File: config.mk
export PLATFORM = ihp-sg13g2
export DESIGN_NAME = alu_cmd_sequencer
export DESIGN_NICKNAME = d
export VERILOG_FILES = /design/src/rtl/alu_cmd_sequencer.sv
export SDC_FILE = /design/constraint.sdc
export NUM_CORES = 1
export LEC_CHECK = 0
export BUFFER_PORTS_ARGS = -buffer_cell sg13g2_buf_2
export CORE_AREA = 20 20 92 130
export CTS_CLUSTER_DIAMETER = 40
export DETAILED_ROUTE_END_ITERATION = 7
export DIE_AREA = 0 0 112 150
export HOLD_SLACK_MARGIN = 0.05
export PLACE_DENSITY = 0.82
export SLEW_MARGIN = 40
export SYNTH_ARGS = -nofsm -noshare
export SYNTH_HDL_FRONTEND = slang
export SYNTH_SLANG_ARGS = --single-unit
File: constraint.sdc
create_clock -name clk -period 3.05 [get_ports clk]
set_input_delay 0.305 -clock clk [delete_from_list [all_inputs] [get_ports clk]]
set_output_delay 0.305 -clock clk [all_outputs]
set_load 0.05 [all_outputs]
File: src/rtl/alu_cmd_sequencer.sv
// alu_cmd_sequencer
// Command stage in front of the 4-bit combinational ALU. It takes one
// operation at a time, drives registered operands onto the ALU, then captures
// the opcode-selected result into an output register. The result is presented
// downstream as a back-pressurable stream with error and zero flags.
//
// Handshake semantics (both ports): a transfer happens on a rising clock edge
// where valid and ready are both high. A valid, once raised, stays high and its
// payload stays stable until that transfer edge. cmd_ready and res_valid are
// decoded from the state register only, so neither depends combinationally on
// cmd_valid or res_ready.
module alu_cmd_sequencer #(
   parameter int CNT_W = 8
) (
   input  logic             clk,
   input  logic             rst_n,
   // command stream
   input  logic             cmd_valid,
   output logic             cmd_ready,
   input  logic [3:0]       cmd_op,
   input  logic [3:0]       cmd_a,
   input  logic [3:0]       cmd_b,
   // ALU operand drive
   output logic [3:0]       alu_a,
   output logic [3:0]       alu_b,
   // ALU results
   input  logic [7:0]       alu_sum,
   input  logic [7:0]       alu_diff,
   input  logic [7:0]       alu_prod,
   input  logic [7:0]       alu_quot,
   input  logic [3:0]       alu_and,
   input  logic [3:0]       alu_or,
   input  logic [3:0]       alu_xor,
   input  logic [3:0]       alu_nota,
   input  logic [3:0]       alu_notb,
   // result stream
   output logic             res_valid,
   input  logic             res_ready,
   output logic [7:0]       res_data,
   output logic [3:0]       res_op,
   output logic             res_err,
   output logic             res_zero,
   output logic [CNT_W-1:0] done_cnt,
   // FSM state for observation
   output logic [1:0]       dbg_state
);

   typedef enum logic [1:0] {
      S_IDLE = 2'd0,
      S_EXEC = 2'd1,
      S_DONE = 2'd2
   } state_t;

   localparam logic [3:0] OP_ADD  = 4'd0;
   localparam logic [3:0] OP_SUB  = 4'd1;
   localparam logic [3:0] OP_MUL  = 4'd2;
   localparam logic [3:0] OP_DIV  = 4'd3;
   localparam logic [3:0] OP_AND  = 4'd4;
   localparam logic [3:0] OP_OR   = 4'd5;
   localparam logic [3:0] OP_XOR  = 4'd6;
   localparam logic [3:0] OP_NOTA = 4'd7;
   localparam logic [3:0] OP_NOTB = 4'd8;

   state_t     state;
   logic [3:0] op_q;
   logic [7:0] sel_data;
   logic       sel_err;

   // Pick the ALU output for the latched opcode; the ALU's own divide-by-zero
   // flag is not used, the check is made on the registered B operand.
   always_comb begin
      sel_data = 8'h00;
      sel_err  = 1'b0;
      case (op_q)
         OP_ADD:  sel_data = alu_sum;
         OP_SUB:  sel_data = alu_diff;
         OP_MUL:  sel_data = alu_prod;
         OP_DIV: begin
            if (alu_b == 4'd0) begin
               sel_data = 8'hFF;
               sel_err  = 1'b1;
            end else begin
               sel_data = alu_quot;
            end
         end
         OP_AND:  sel_data = {4'h0, alu_and};
         OP_OR:   sel_data = {4'h0, alu_or};
         OP_XOR:  sel_data = {4'h0, alu_xor};
         OP_NOTA: sel_data = {4'h0, alu_nota};
         OP_NOTB: sel_data = {4'h0, alu_notb};
         default: begin
            sel_data = 8'h00;
            sel_err  = 1'b1;
         end
      endcase
   end

   // Sequencer FSM: accept in IDLE, let the ALU settle for one EXEC cycle,
   // hold the captured result in DONE until downstream takes it.
   always_ff @(posedge clk or negedge rst_n) begin
      if (!rst_n) begin
         state    <= S_IDLE;
         op_q     <= 4'd0;
         alu_a    <= 4'd0;
         alu_b    <= 4'd0;
         res_data <= 8'h00;
         res_op   <= 4'd0;
         res_err  <= 1'b0;
         res_zero <= 1'b0;
         done_cnt <= '0;
      end else begin
         case (state)
            S_IDLE: begin
               if (cmd_valid) begin
                  alu_a <= cmd_a;
                  alu_b <= cmd_b;
                  op_q  <= cmd_op;
                  state <= S_EXEC;
               end
            end
            S_EXEC: begin
               res_data <= sel_data;
               res_op   <= op_q;
               res_err  <= sel_err;
               res_zero <= (sel_data == 8'h00);
               state    <= S_DONE;
            end
            S_DONE: begin
               if (res_ready) begin
                  done_cnt <= done_cnt + CNT_W'(1);
                  state    <= S_IDLE;
               end
            end
            default: state <= S_IDLE;
         endcase
      end
   end

   assign cmd_ready = (state == S_IDLE);
   assign res_valid = (state == S_DONE);
   assign dbg_state = state;

endmodule

# == Word-level counts from Yosys, hierarchy flattened ==
# Cells that the tools add are included.
# classes
n_addsub,1
multipliers,0
div_mod_pow,0
magnitude_cmp,0
n_eq_ne,12
n_shift,0
mux,7
n_bitwise,0
reduce_logical,8
# op_table
cell,count
8-bit one-hot mux with 9 select lines,1
"4-bit by 3-bit equality test with 1-bit output, second input constant",4
"8-bit by 1-bit adder with 8-bit output, second input constant",1
"4-bit by 2-bit equality test with 1-bit output, second input constant",2
4-bit zero test,2
8-bit zero test,1
8-bit 2-to-1 mux,1
8-bit OR reduction,1
2-bit one-hot mux with 3 select lines,1
2-bit AND reduction,3
"4-bit by 1-bit equality test with 1-bit output, second input constant",1
"4-bit equality test, second input constant",1
2-bit 2-to-1 mux,2
"2-bit by 1-bit equality test with 1-bit output, second input constant",1
"2-bit equality test, second input constant",1
2-bit zero test,1
"2-bit by 1-bit != test with 1-bit output, second input constant",1
"2-bit != test, second input constant",1
1-bit one-hot mux with 2 select lines,1
1-bit 2-to-1 mux,1
# totals
reg_bits,36
latch_bits,0
mem_bits_rw,0
mem_bits_ro,0
input_bits,68
output_inout_bits,34
wordCells,37
memories,0

# == Longest topological paths before layout ==
# Gate-level depths: netlist (run 1).
# depth
depth_word,4
mapped_depth,9
depth_no_buf,6

# == Worst setup path before layout (run 1) ==
# Ideal clock, no wire load.
# synth_path
kind,register -> register
from,register state[1] (netlist: dbg_state[1])
to,register done_cnt[7]
setup_time_ns,0.129
arrival_time_ns,1.363
required_ns,2.921
setup_slack_ns,1.558
path_stages_with_launch,7
n_path_buf,0
period_less_slack_ns,1.492
cell_sequence,dfrbpq_1 > nor2b_2 > and4_1 > and2_1 > and3_1 > nand3_1 > xnor2_1
# synth_between
elab_chain_cells,2
# synth_rtl
element,line,rtl
from (decl),64,state_t state;
from (signal assigned),102,state <= S_IDLE;
from (signal assigned),118,state <= S_EXEC;
from (signal assigned),126,state <= S_DONE;
2-bit equality test,n/a,
via res_valid,37,"output logic res_valid,"
2-bit AND reduction (no source line),n/a,
to (signal assigned),130,done_cnt <= done_cnt + CNT_W'(1);
to (decl),43,"output logic [CNT_W-1:0] done_cnt,"
# The timed path passes the listed nets, and every way through them passes these cells.
# A chain may end at the register's enable or synchronous reset.

# == Worst setup path after layout (run 1) ==
# layout_path
from,register op_q[0]
to,register res_zero
# layout_between
elab_chain_cells,3
elab_cells_between_ends,11
classes_between,eq/ne (8); mux (1); reduce/logical (2)
# layout_rtl
element,line,rtl
from (decl),65,logic [3:0] op_q;
from (signal assigned),117,op_q <= cmd_op;
4-bit equality test (tied with other cells),74,case (op_q)
8-bit one-hot mux with 9 select lines *,74,
8-bit zero test *,125,res_zero <= (sel_data == 8'h00);
to (signal assigned),125,
to (decl),42,"output logic res_zero,"
# Mark *: on every way between the ends. The rest lies on a longest branch, timed or not.

==> summary.txt, run 1 <==
Clock network
  – CTS tree: done
  – # Post-CTS Setup Buffers: 0
  – Resize count post-CTS: 0
  – H-tree depth: 3
  – Root Buffer: buf_4
  – Worst-Skew Late Latency: 230 ps
  – Reg clk slew, reported paths: 50 ps
  – Clock Tree Buf Depth: 2
  – CTS Buf Count: 9
  – Clock sinks: 36
  – Hold-fix buffers at CTS: 0

GRT
  – Initial antenna violation count: 0
  – Total GRT Usage: 7.447%
  – GRT Residual Overflow: 0
  – Largest net degree at the start of global routing: 9
  – First-pass GRT wire length: 12,980 um
  – Vias in the first global route: 1,839

Power
  – Psw: 856.4 uW
  – Cell area power density: 480.4 mW/mm2
  – Sw frac: 37.55%
  – Combinational Power Share: 46.8%
  – Reg power frac: 43.7%
  – Clk pwr share: 9.6%
  – Leak: 0.2056 uW
  – Max IR drop VDD: 5.853 mV
  – P_int: 1424 uW
  – Total Power: 2281 uW

Route
  – Drt total wl: 8810 um
  – DRT iter0 DRCs: 126
  – DR vias/cell: 5.610
  – ANT nets after route: 0
  – WL/cell: 27.02 um
  – DR WL Metal4: 157 um
  – Routed wl Metal3: 3331 um
  – Metal2 wire length: 5279 um
  – Vias: 1,829
  – Residual DRC count: 0
  – Drt pass-1 iters: 4

STA
  – Final Hold Viols: 0
  – Peak Freq: 627.8 MHz
  – Fin crit period: 1593 ps
  – Relative slew slack: 84.13%
  – Final Max Slew Viols: 0
  – Final Cycle Share: 52.23%
  – Worst setup margin: 1457 ps
  – Unrepaired setup endpoints after global routing: false
  – Total Neg Setup Slack: 0 ps
  – Actual slew at the worst max-slew pin: 398.0 ps
  – Pins over their fanout limit: 0
  – Setup Skew: 8.405 ps
  – Final Setup Violations: 0

Floorplan
  – Site row count: 28
  – IO Pins: 102
  – Die ar.: 0.01680 mm2
  – Core footprint: 0.007570 mm2
  – Die W: 112 um
  – TAP cells: 0
  – Die H: 150 um
  – Starting Density: 49.38%

Worst setup path
  – Worst EP required: 3150 ps
  – Setup CP Type: reg -> reg
  – CP max FO: 8
  – Critical path's largest stage delay: 220 ps
  – Crit-path slowest cell: dfrbpq_1
  – Worst path bufs/invs: 3
  – CP arrival: 1700 ps
  – Most frequent CP cell: buf_1
  – Kind of start point of the critical path: flip-flop
  – Crit end category: flip-flop
  – Critical Path, Cell by Cell: buf_1 -> buf_1 -> buf_1 -> mux2_1 -> o21ai_1 -> nand4_1 -> or3_1 -> o21ai_1
  – Top delay family on crit path: buffers and inverters

Cells and area
  – Syn-to-layout area delta: 27.04%
  – Final Cell Area: 0.004748 mm2
  – N_diodes: 0
  – Commonest non-fill, non-tap cell in the layout: buf_2
  – Final #Nets: 392
  – Highest-count cells in the layout ignoring fill and taps: buf_2 (101), dfrbpq_1 (36), mux2_1 (24), buf_1 (21), nand2_1 (20)
  – Layout cell share with drive strength beyond 1: 35.28%
  – Fillcell total: 403

Run
  – MaxCap Viol Count: 0

Logic synthesis
  – Seq cells post-synth: 36
  – Yosys warns: 1
  – Net count after synthesis: 272
  – Mapped cell area: 0.003738 mm2
  – Post-synthesis sequential area ratio: 47.19%
  – Cells after synthesis: 204
  – Synth top area share: 47.19%
  – Library cells used by synthesis: 33
  – Post-synth top area cell: dfrbpq_1
  – Synth Area per Inst: 18.32 um2
  – Leading post-synthesis cells by cell area: dfrbpq_1 (47%), mux2_1 (12%), nand2_1 (3.9%), o21ai_1 (3.6%), a22oi_1 (2.6%)

Place
  – Place WS: 1480 ps
  – Port Buffers: 101
  – Area post-placement: 0.004596 mm2
  – Placer's final routability congestion estimate: 0.5849
  – DP HPWL: 7589 um

Status
  – Status: complete, no violations

Min path
  – Worst Hold Class: in -> reg
==> power by group through the flow <==
stage	sequential [uW]	combinational [uW]	clock (uW)
floorplan	1260	594	0
global placement	997	1060	0
detailed placement	1010	1070	0
CTS	999	1070	223
global route	1020	1140	237
finish	996	1070	218
==> synth_stat cells <==
| cell | n |
|---|---|
| inv_1 | 5 |
| and3_1 | 3 |
| buf_1 | 5 |
| nand4_1 | 1 |
| and2_1 | 3 |
| mux2_1 | 24 |
| o21ai_1 | 15 |
| a221oi_1 | 3 |
| xor2_1 | 3 |
| nor2_2 | 1 |
| nand2b_1 | 3 |
| buf_2 | 4 |
| nor4_1 | 2 |
| a21o_1 | 3 |
| or3_1 | 2 |
| a21oi_1 | 9 |
| nor2_1 | 4 |
| inv_2 | 2 |
| nor2b_1 | 10 |
| mux4_1 | 2 |
| xnor2_1 | 5 |
| nor3_1 | 6 |
| or2_1 | 5 |
| nor4_2 | 1 |
| nand3_1 | 9 |
| buf_8 | 2 |
| buf_16 | 2 |
| a22oi_1 | 9 |
| nor2b_2 | 1 |
| dfrbpq_1 | 36 |
| and4_1 | 2 |
| nand3b_1 | 2 |
| nand2_1 | 20 |
==> stage by stage <==
stage	utilization (%)	hold slack (ps)	std cells
final	62.73	254.7	326
after CTS	62.73	246.4	326
after floorplan	-	386.5	204
after global routing	62.73	239.2	326
after detailed placement	60.71	273.3	313
after global placement	60.71	269.7	313
==> flip-flops by register name (all words and copies together), names as in the netlist <==
| name | count |
|---|---|
| res_zero | 1 |
| op_q | 4 |
| alu_a | 4 |
| dbg_state | 2 |
| res_op | 4 |
| res_err | 1 |
| done_cnt | 8 |
| alu_b | 4 |
| res_data | 8 |
==> per-layer routing <==
metal	vias up	part of all wire, %	track usage [%]
Metal4	6	1.8	0
Metal3	38	38	9.422
Metal2	786	60	22.17
Metal1	999	-	-
Metal5	-	0.48	0
==> worst reg2reg max path: cells and delay by family, from the launching register on <==
family	cells	stage delay [ps]
AO/OA/AOI/OAI	2	180
buffers and inverters	3	550
flip-flops	1	220
multiplexers	1	200
AND/OR/NAND/NOR	2	330
==> path summary, 6_finish.rpt <==
path,from,endpoint,slack (ps),depth (start not counted)
hold / removal,res_ready,dbg_state[1],250,2
max in group asynchronous,rst_n,alu_a[2],2060,4
hold reg to reg,res_data[6],res_data[6],280,2
setup / recovery,op_q[0],res_zero,1460,8
setup reg to reg,op_q[0],res_zero,1460,8
min in group asynchronous,rst_n,done_cnt[3],290,1
==> layout make-up <==
class / count / area, um2 / area share (%)
clock buffers: 9 / 130.6 / 2.751
clock inverters: 4 / 21.77 / 0.4585
inverters: 7 / 41.73 / 0.8789
multi-input cells: 148 / 1722 / 36.26
flip-flops and latches: 36 / 1764 / 37.14
repair buffers: 122 / 1069 / 22.51
==> cells by family (layout without fill, tap and decap cells) <==
family,after synthesis,count (layout),synth area share [%]
flops,36,36,47.19
xor+xnor,8,8,3.107
compound gates,39,39,10.62
simple gates,75,75,18.64
mux,26,26,13.69
buf+inv,20,142,6.748
Power figures use the tool's default switching activity.
==> run 2, diff against run 1 <==
CORE_AREA = 20 20 93 131   (was 20 20 92 130)
DIE_AREA = 0 0 113 151   (was 0 0 112 150)
PLACE_DENSITY = 0.8   (was 0.82)
clock period = 1.6 ns   (was 3.05 ns; I/O delays follow)
==> summary.txt, run 2 (same netlist as run 1, synthesis figures left out) <==
Status
  – Status: complete, no violations (unchanged)

Floorplan
  – Site row count: 28 (unchanged)
  – Die ar.: 0.01706 mm2 (was 0.01680 mm2)
  – TAP cells: 0 (unchanged)
  – Die H: 151 um (was 150 um)
  – Core footprint: 0.007671 mm2 (was 0.007570 mm2)
  – IO Pins: 102 (unchanged)
  – Starting Density: 48.72% (was 49.38%)
  – Die W: 113 um (was 112 um)

Clock network
  – CTS tree: done (unchanged)
  – Reg clk slew, reported paths: 40 ps (was 50 ps)
  – Resize count post-CTS: 0 (unchanged)
  – # Post-CTS Setup Buffers: 0 (unchanged)
  – CTS Buf Count: 9 (unchanged)
  – Clock Tree Buf Depth: 2 (unchanged)
  – H-tree depth: 3 (unchanged)
  – Worst-Skew Late Latency: 230 ps (about the same)
  – Clock sinks: 36 (unchanged)
  – Root Buffer: buf_4 (unchanged)
  – Hold-fix buffers at CTS: 0 (unchanged)

Worst setup path
  – Setup CP Type: reg -> reg (unchanged)
  – Critical path's largest stage delay: 250 ps (was 220 ps)
  – Crit end category: flip-flop (unchanged)
  – CP arrival: 1560 ps (was 1700 ps)
  – Crit-path slowest cell: a221oi_1 (was dfrbpq_1)
  – CP max FO: 8 (unchanged)
  – Critical Path, Cell by Cell: buf_1 -> mux2_1 -> a221oi_1 -> nand4_1 -> or3_1 -> o21ai_1 (was buf_1 -> buf_1 -> buf_1 -> mux2_1 -> o21ai_1 -> nand4_1 -> or3_1 -> o21ai_1)
  – Flop-to-flop setup slack: 140 ps (was 1460 ps)
  – Worst EP required: 1700 ps (was 3150 ps)
  – Kind of start point of the critical path: flip-flop (unchanged)

STA
  – Final hold slack: 110.0 ps (was 254.7 ps)
  – Final Max Slew Viols: 0 (unchanged)
  – Total Neg Setup Slack: 0 ps (unchanged)
  – Relative slew slack: 82.57% (was 84.13%)
  – Final Hold Viols: 0 (unchanged)
  – Final Setup Violations: 0 (unchanged)
  – Setup Skew: 11.07 ps (was 8.405 ps)
  – Pins over their fanout limit: 0 (unchanged)
  – Unrepaired setup endpoints after global routing: false (unchanged)
  – Actual slew at the worst max-slew pin: 437.1 ps (was 398.0 ps)
  – Final Cycle Share: 91.04% (was 52.23%)
  – Peak Freq: 686.5 MHz (was 627.8 MHz)
  – Fin crit period: 1457 ps (was 1593 ps)

Cells and area
  – Syn-to-layout area delta: 27.33% (was 27.04%)
  – Commonest non-fill, non-tap cell in the layout: buf_2 (unchanged)
  – Highest-count cells in the layout ignoring fill and taps: buf_2 (103), dfrbpq_1 (36), mux2_1 (24), nand2_1 (20), buf_1 (20) (was buf_2 (101), dfrbpq_1 (36), mux2_1 (24), buf_1 (21), nand2_1 (20))
  – Layout cell share with drive strength beyond 1: 35.78% (was 35.28%)
  – N_diodes: 0 (unchanged)
  – Final #Nets: 393 (was 392)
  – Largest regs: done_cnt x8, res_data x8 (unchanged)
  – Fillcell total: 427 (was 403)

Min path
  – Worst Hold Class: in -> reg (unchanged)

Power
  – Cell area power density: 918.6 mW/mm2 (was 480.4 mW/mm2)
  – Max IR drop VDD: 9.714 mV (was 5.853 mV)
  – Leak: 0.2071 uW (was 0.2056 uW)

Route
  – DRT iter0 DRCs: 135 (was 126)
  – Drt pass-1 iters: 6 (was 4)
  – Residual DRC count: 0 (unchanged)
  – Routed wl Metal3: 3478 um (was 3331 um)
  – DR WL Metal4: 207 um (was 157 um)
  – Metal2 wire length: 5341 um (was 5279 um)
  – WL/cell: 27.61 um (was 27.02 um)
  – Vias: 1,904 (was 1,829)
  – Drt total wl: 9027 um (was 8810 um)
  – DR vias/cell: 5.823 (was 5.610)
  – ANT nets after route: 0 (unchanged)

Place
  – Placer's final routability congestion estimate: 0.5685 (was 0.5849)
  – Port Buffers: 101 (unchanged)
  – DP HPWL: 7536 um (was 7589 um)

GRT
  – First-pass GRT wire length: 13,250 um (was 12,980 um)
  – Vias in the first global route: 1,874 (was 1,839)
  – GRT Residual Overflow: 0 (unchanged)
  – Initial antenna violation count: 0 (unchanged)
  – Largest net degree at the start of global routing: 9 (unchanged)
  – Total GRT Usage: 7.558% (was 7.447%)

Run
  – MaxCap Viol Count: 0 (unchanged)
-- run 2: changes by cell type in the layout (fill, tap and decap cells not counted), sizes merged --
cell  before  now
buf      131  132
-- run 2: power by group --
part	internal (uW)	switching (uW)
clock	213	212
sequential	1730	182
combinational	779	1250
-- run 2: final timing paths --
check	startpoint	to	depth (start not counted)
max	op_q[1]	res_zero	6
min	res_ready	dbg_state[1]	2
max reg2reg	op_q[1]	res_zero	6
min reg2reg	done_cnt[7]	done_cnt[7]	1
max in group asynchronous	rst_n	done_cnt[3]	3
min in group asynchronous	rst_n	alu_a[3]	1
-- run 2: worst max-delay path: cells and delay by family, from the launching register on --
kind | cells | cell delay (ps)
AOI/OAI and AO/OA | 2 | 330
and+or+nand+nor | 2 | 320
muxes | 1 | 210
buffers and inverters | 1 | 220
DFF | 1 | 240
-- run 2: layout make-up --
cell class | count | area, um2 | area share [%]
timing repair buffer | 123 | 1080 | 22.68
inverter | 7 | 41.73 | 0.8769
multi-input combinational | 148 | 1722 | 36.18
sequential | 36 | 1764 | 37.06
clock buffer | 9 | 130.6 | 2.745
clock inverter | 4 | 21.77 | 0.4575
-- run 2: layer usage --
layer	GRT usage [%]	vias to the layer above	part of all wire, %
Metal1	-	1001	-
Metal2	21.86	860	59
Metal3	9.981	43	39
Metal4	0	0	2.3
Metal5	0	-	0
-- run 2: metrics by stage --
step	setup WS [ps]	cell area (um2)	cells	total power [uW]	util (%)
5_1_grt	48.72	4759	327	4598	62.04
2_1_floorplan	108.3	3738	204	3524	-
3_5_place_dp	174.2	4607	314	3960	60.05
4_1_cts	155.0	4759	327	4396	62.04
6_report	143.3	4759	327	4372	62.04
3_3_place_gp	246.8	4607	314	3919	60.05
